**src/rtl/ram_bank_pkg.sv**
```systemverilog
// ram_bank_pkg: shared types and helpers for the ram_bank register memory
package ram_bank_pkg;
  typedef enum logic {ST_IDLE, ST_CLEAR} state_t;
  localparam int MAX_WIDTH = 64;
  function automatic int aw_of(input int depth);
    return depth > 1 ? $clog2(depth) : 1;
  endfunction
  function automatic logic even_par(input logic [MAX_WIDTH-1:0] d);
    return ^d;
  endfunction
endpackage

```
**src/rtl/ram_word.sv**
```systemverilog
// ram_word: one storage word with async reset, write enable and synchronous clear
module ram_word #(
  parameter int W = 8
) (
  input  logic         clk,
  input  logic         rst,
  input  logic         we,
  input  logic         clr,
  input  logic [W-1:0] d,
  output logic [W-1:0] q
);
  always_ff @(posedge clk or posedge rst)
    if (rst) q <= '0;
    else if (clr) q <= '0;
    else if (we) q <= d;
endmodule

```
**src/rtl/ram_bank.sv**
```systemverilog
// ram_bank: WIDTH x DEPTH register bank with req/ack access port and clear sweep
// Define RAM_BANK_PARITY_EN to store an even-parity bit per word and expose perr.
module ram_bank
  import ram_bank_pkg::*;
#(
  parameter int WIDTH = 8,
  parameter int DEPTH = 4,
  parameter int AW    = aw_of(DEPTH)
) (
  input  logic             clk,
  input  logic             rst,
  input  logic             req,
  input  logic             we,
  input  logic [AW-1:0]    addr,
  input  logic [WIDTH-1:0] wdata,
  input  logic             clr,
  output logic             ack,
  output logic [WIDTH-1:0] rdata,
`ifdef RAM_BANK_PARITY_EN
  output logic             perr,
`endif
  output logic             busy
);
`ifdef RAM_BANK_PARITY_EN
  localparam int WW = WIDTH + 1;
`else
  localparam int WW = WIDTH;
`endif
  state_t state, state_n;
  logic [AW-1:0] ptr, ptr_n;
  logic [WW-1:0] q [DEPTH];
  logic [WW-1:0] wword, rword;
  logic acc, wr, rd, in_range, last;
  assign busy     = state == ST_CLEAR;
  assign acc      = !busy && req && !clr;
  assign wr       = acc && we;
  assign rd       = acc && !we;
  assign in_range = int'(addr) < DEPTH;
  assign last     = ptr == AW'(DEPTH - 1);
  assign rword    = in_range ? q[addr] : '0;
`ifdef RAM_BANK_PARITY_EN
  assign wword = {even_par(MAX_WIDTH'(wdata)), wdata};
`else
  assign wword = wdata;
`endif
  for (genvar i = 0; i < DEPTH; i++) begin : g_w
    ram_word #(.W(WW)) u_w (
      .clk (clk),
      .rst (rst),
      .we  (wr && addr == AW'(i)),
      .clr (busy && ptr == AW'(i)),
      .d   (wword),
      .q   (q[i])
    );
  end
  always_ff @(posedge clk or posedge rst)
    if (rst) begin
      state <= ST_IDLE;
      ptr   <= '0;
    end else begin
      state <= state_n;
      ptr   <= ptr_n;
    end
  always_comb begin
    state_n = busy ? (last ? ST_IDLE : ST_CLEAR) : (clr ? ST_CLEAR : ST_IDLE);
    ptr_n   = (busy && !last) ? ptr + 1'b1 : '0;
  end
  // rdata only moves on reads; it holds across writes and idle cycles
  always_ff @(posedge clk or posedge rst)
    if (rst) begin
      ack   <= 1'b0;
      rdata <= '0;
    end else begin
      ack <= acc;
      if (rd) rdata <= rword[WIDTH-1:0];
    end
`ifdef RAM_BANK_PARITY_EN
  always_ff @(posedge clk or posedge rst)
    if (rst) perr <= 1'b0;
    else perr <= rd && ^rword;
`endif
endmodule

```
**config.mk**
```make
export PLATFORM = asap7
export DESIGN_NAME = ram_bank
export DESIGN_NICKNAME = d
export VERILOG_FILES = /design/src/rtl/ram_bank_pkg.sv /design/src/rtl/ram_word.sv /design/src/rtl/ram_bank.sv
export SDC_FILE = /design/constraint.sdc
export NUM_CORES = 1
export LEC_CHECK = 0
export BUFFER_PORTS_ARGS = -buffer_cell BUFx4_ASAP7_75t_R
export CAP_MARGIN = 10
export CORE_MARGIN = 2
export CORE_UTILIZATION = 55
export CORNER = BC
export CTS_CLUSTER_SIZE = 25
export DETAILED_ROUTE_END_ITERATION = 7
export PLACE_DENSITY = 0.73
export SLEW_MARGIN = 15
export SYNTH_ARGS = -nofsm -noshare
export SYNTH_HDL_FRONTEND = slang
export SYNTH_HIERARCHICAL = 1
export SYNTH_MINIMUM_KEEP_SIZE = 0
export SYNTH_SLANG_ARGS = --single-unit
export TNS_END_PERCENT = 1
```
**constraint.sdc**
```tcl
# times in ps, capacitances in fF
create_clock -name clk -period 210 [get_ports clk]
set_input_delay 10.5 -clock clk [delete_from_list [all_inputs] [get_ports clk]]
set_output_delay 10.5 -clock clk [all_outputs]
set_load 2 [all_outputs]
```
==> impl_results.md <==
* Status: finished, final reports clean
* CP cell instances: AND3x1, AND4x1, BUFx3, OR2x4, AOI21x1
* Final instance area at 44.61 sq um
* Final total power at 0.0009064 W
* Clk_skew at 4.618 ps
* Syn Std Cell Area at 38.14 sq um
* Max-cap violations at 0
* CP endpoint kind: register
* Seq/Total Area, Yosys at 0.4373
* Die Ht at about 12 um
* Synthesis Warnings at 36
* H-tree depth at 2
* Die area at 152.0 sq um
* Hold Path Class: input port to register
* # DRC at 0
* WS Path Type: register to register
* Final Hold Viols at 0
* XOR/XNOR share of the synthesized area at 0.004205
* CP Max Fanout at 16
* CTS Root Cell: BUFx2
* GRT overflow at 0
* DR vias/cell at 5.766
* Yosys reg bits at 44
* Routability congestion estimate at 0.5845
* Commonest non-fill, non-tap cells in the layout: INVx1 (70), NAND2x1 (49), DFFASRHQNx1 (44), TIEHIx1 (44), AOI21x1 (40)
* Setup tns final at 0 ps
* Worst-path clk slew at 32 ps
* Fin. max-slew vios at 0
* Global-route wire length before repair at 1138 um
* Slew @ Worst Pin at 79.74 ps
* Worst endpoint data arrival time at 218 ps
* CTS tree: done
* Fill cells at 379
* Simple-Gate Fraction of Synth Area at 0.2309
* Rel. slew slack at 0.7508
* DR pass1 iterations at 4
* Synth Instances at 291
* Post-synthesis compound-gate area fraction at 0.1984
* Worst skew pair latency at 42 ps
* Core Footprint at 66.92 sq um
* Max incr delay on CP at 51 ps
* Dpl hpwl at 527.7 um
* Routed len/inst at 1.630 um
* Post-synthesis adder-cell area fraction at 0
* Horiz. Die Dim at 12.33 um
* Synth-to-layout area growth at 16.97%
* Cell family with most CP delay: simple AND/OR/NAND/NOR gates
* Total inserted antenna cells at 0
* Worst slack, placed at 37.78 ps
* Dpl cell area at between 40 and 50 sq um
* Critical Path RT at 246 ps
* Leak at 24.97 nW
* Final setup fails at 0
* CP max-delay cell: DFFASRHQNx1
* VDD IR max at 0.004431 V
* CTS resizes at 0
* Most common cell after layout, fill and taps aside: INVx1
* Pin count of the biggest net entering global routing at 36
* Starting Density at 0.5699
* Post-synth cell types at 17
* Total wire length at 696 um
* Initial DRC count at 53
* Rows at 30
* CP Launch Type: register
* GRT Total Usage at 0.05802
* Worst Path Buf+Inv at 1
* Average size of a mapped cell at between 0.1 and 0.15 sq um
* RSZ-0062 raised after global routing: no
* Largest family of logic cells by synthesized area: simple AND/OR/NAND/NOR gates
* Fmax at 5522 MHz
* Post-detailed-route count of antenna-violating nets at 0
* Share of cells above drive strength 1 at 0.3025
* Setup bufs post-CTS at 0
* Number of CTS-inserted buffers at 5
* Routed vias at approximately 2500
* Final worst path period need at 181.1 ps
* Final cycle utilization of the critical path at 0.8624
* CTS sink count at 44
* Vias in the first global route at 2267
* IO buf count at 24
* Layout Nets at 381
* CTS Hold Bufs at 13
* PD cells at 20320 nW/um^2
* M2 wire length at 282 um
* I/O pin count at 25
* PnR worst setup slack at 28.90 ps
* M3 wire len at 318 um
* M4 wire length at 74 um
* Max clock buf depth at 2
state kept, by name, indices dropped and copies added (netlist names):
register	cells
g_w.u_w/q	32
rdata	8
ptr	2
ack	1
busy	1
routing by layer:
layer	vias to the layer above	track usage	part of all wire
M2	1337	0.1433	0.41
M5	0	0.01726	0.029
M4	18	0.01867	0.11
M7	-	0	0
M1	991	-	-
M6	0	0	0
M3	116	0.1059	0.46
worst min-delay path, stage by stage:
cell and delay, ps:
BUFx2 11, BUFx4 20, NAND2x1 9, AOI21x1 7
path summary, 6_finish.rpt:
check / start / endpoint / slack [ps] / cells past startpoint
max in group asynchronous: rst / g_w[3].u_w/q[5] / 171 / 5
min: wdata[5] / g_w[1].u_w/q[5] / 0.06 / 4
max reg2reg: busy / g_w[1].u_w/q[4] / 29 / 5
min in group asynchronous: rst / rdata[7] / 9 / 4
min reg2reg: rdata[3] / rdata[3] / 40 / 1
max: busy / g_w[1].u_w/q[4] / 29 / 5
cells in the mapped netlist:
library cell  number  area (sq um)
OR2x2              8        0.6998
AND2x2             2        0.1750
INVx1             70         3.062
XOR2x2             1        0.1604
BUFx12f            1        0.2624
OR3x1              1       0.08748
AND3x1             4        0.3499
BUFx6f             6        0.8748
AOI21x1           40         4.666
TIEHIx1            5        0.2187
NAND2x1           49         4.287
OR2x4             24         2.799
AND4x1             4        0.4082
BUFx2              7        0.5103
OA21x2             1        0.1021
DFFASRHQNx1       44         16.68
OA211x2           24         2.799
final cells by class:
type,instances,area (sq um),area share
inverters,70,3.062,0.06863
multi-input cells,158,16.53,0.3706
well taps,60,1.750,0.03922
flip-flops and latches,44,16.68,0.3739
clock buffers,6,0.5978,0.01340
tie cells,44,1.925,0.04314
clock inverters,2,0.1604,0.003595
repair buffers,43,3.907,0.08758
per-stage QoR:
stage	std cells	utilization	hold slack, ps
finish	427	0.6667	0.06498
global route	427	0.6667	0.2075
CTS	426	0.6656	0.1160
detailed placement	405	0.6401	30.46
global placement	405	0.6401	29.87
floorplan	330	-	7.768
where the power goes:
group	switching (W)	internal, W
clock network	0.000109	0.0000709
registers	0.0000502	0.000313
logic	0.000187	0.000176
total	0.000346	0.000560
kinds of logic after synthesis:
group	Yosys count
AOI/OAI and AO/OA	65
DFF	44
buffers and inverters	84
and+or+nand+nor	92
xor gates and xnor gates	1
other	5
No activity file was read; power rests on OpenSTA's default activity.
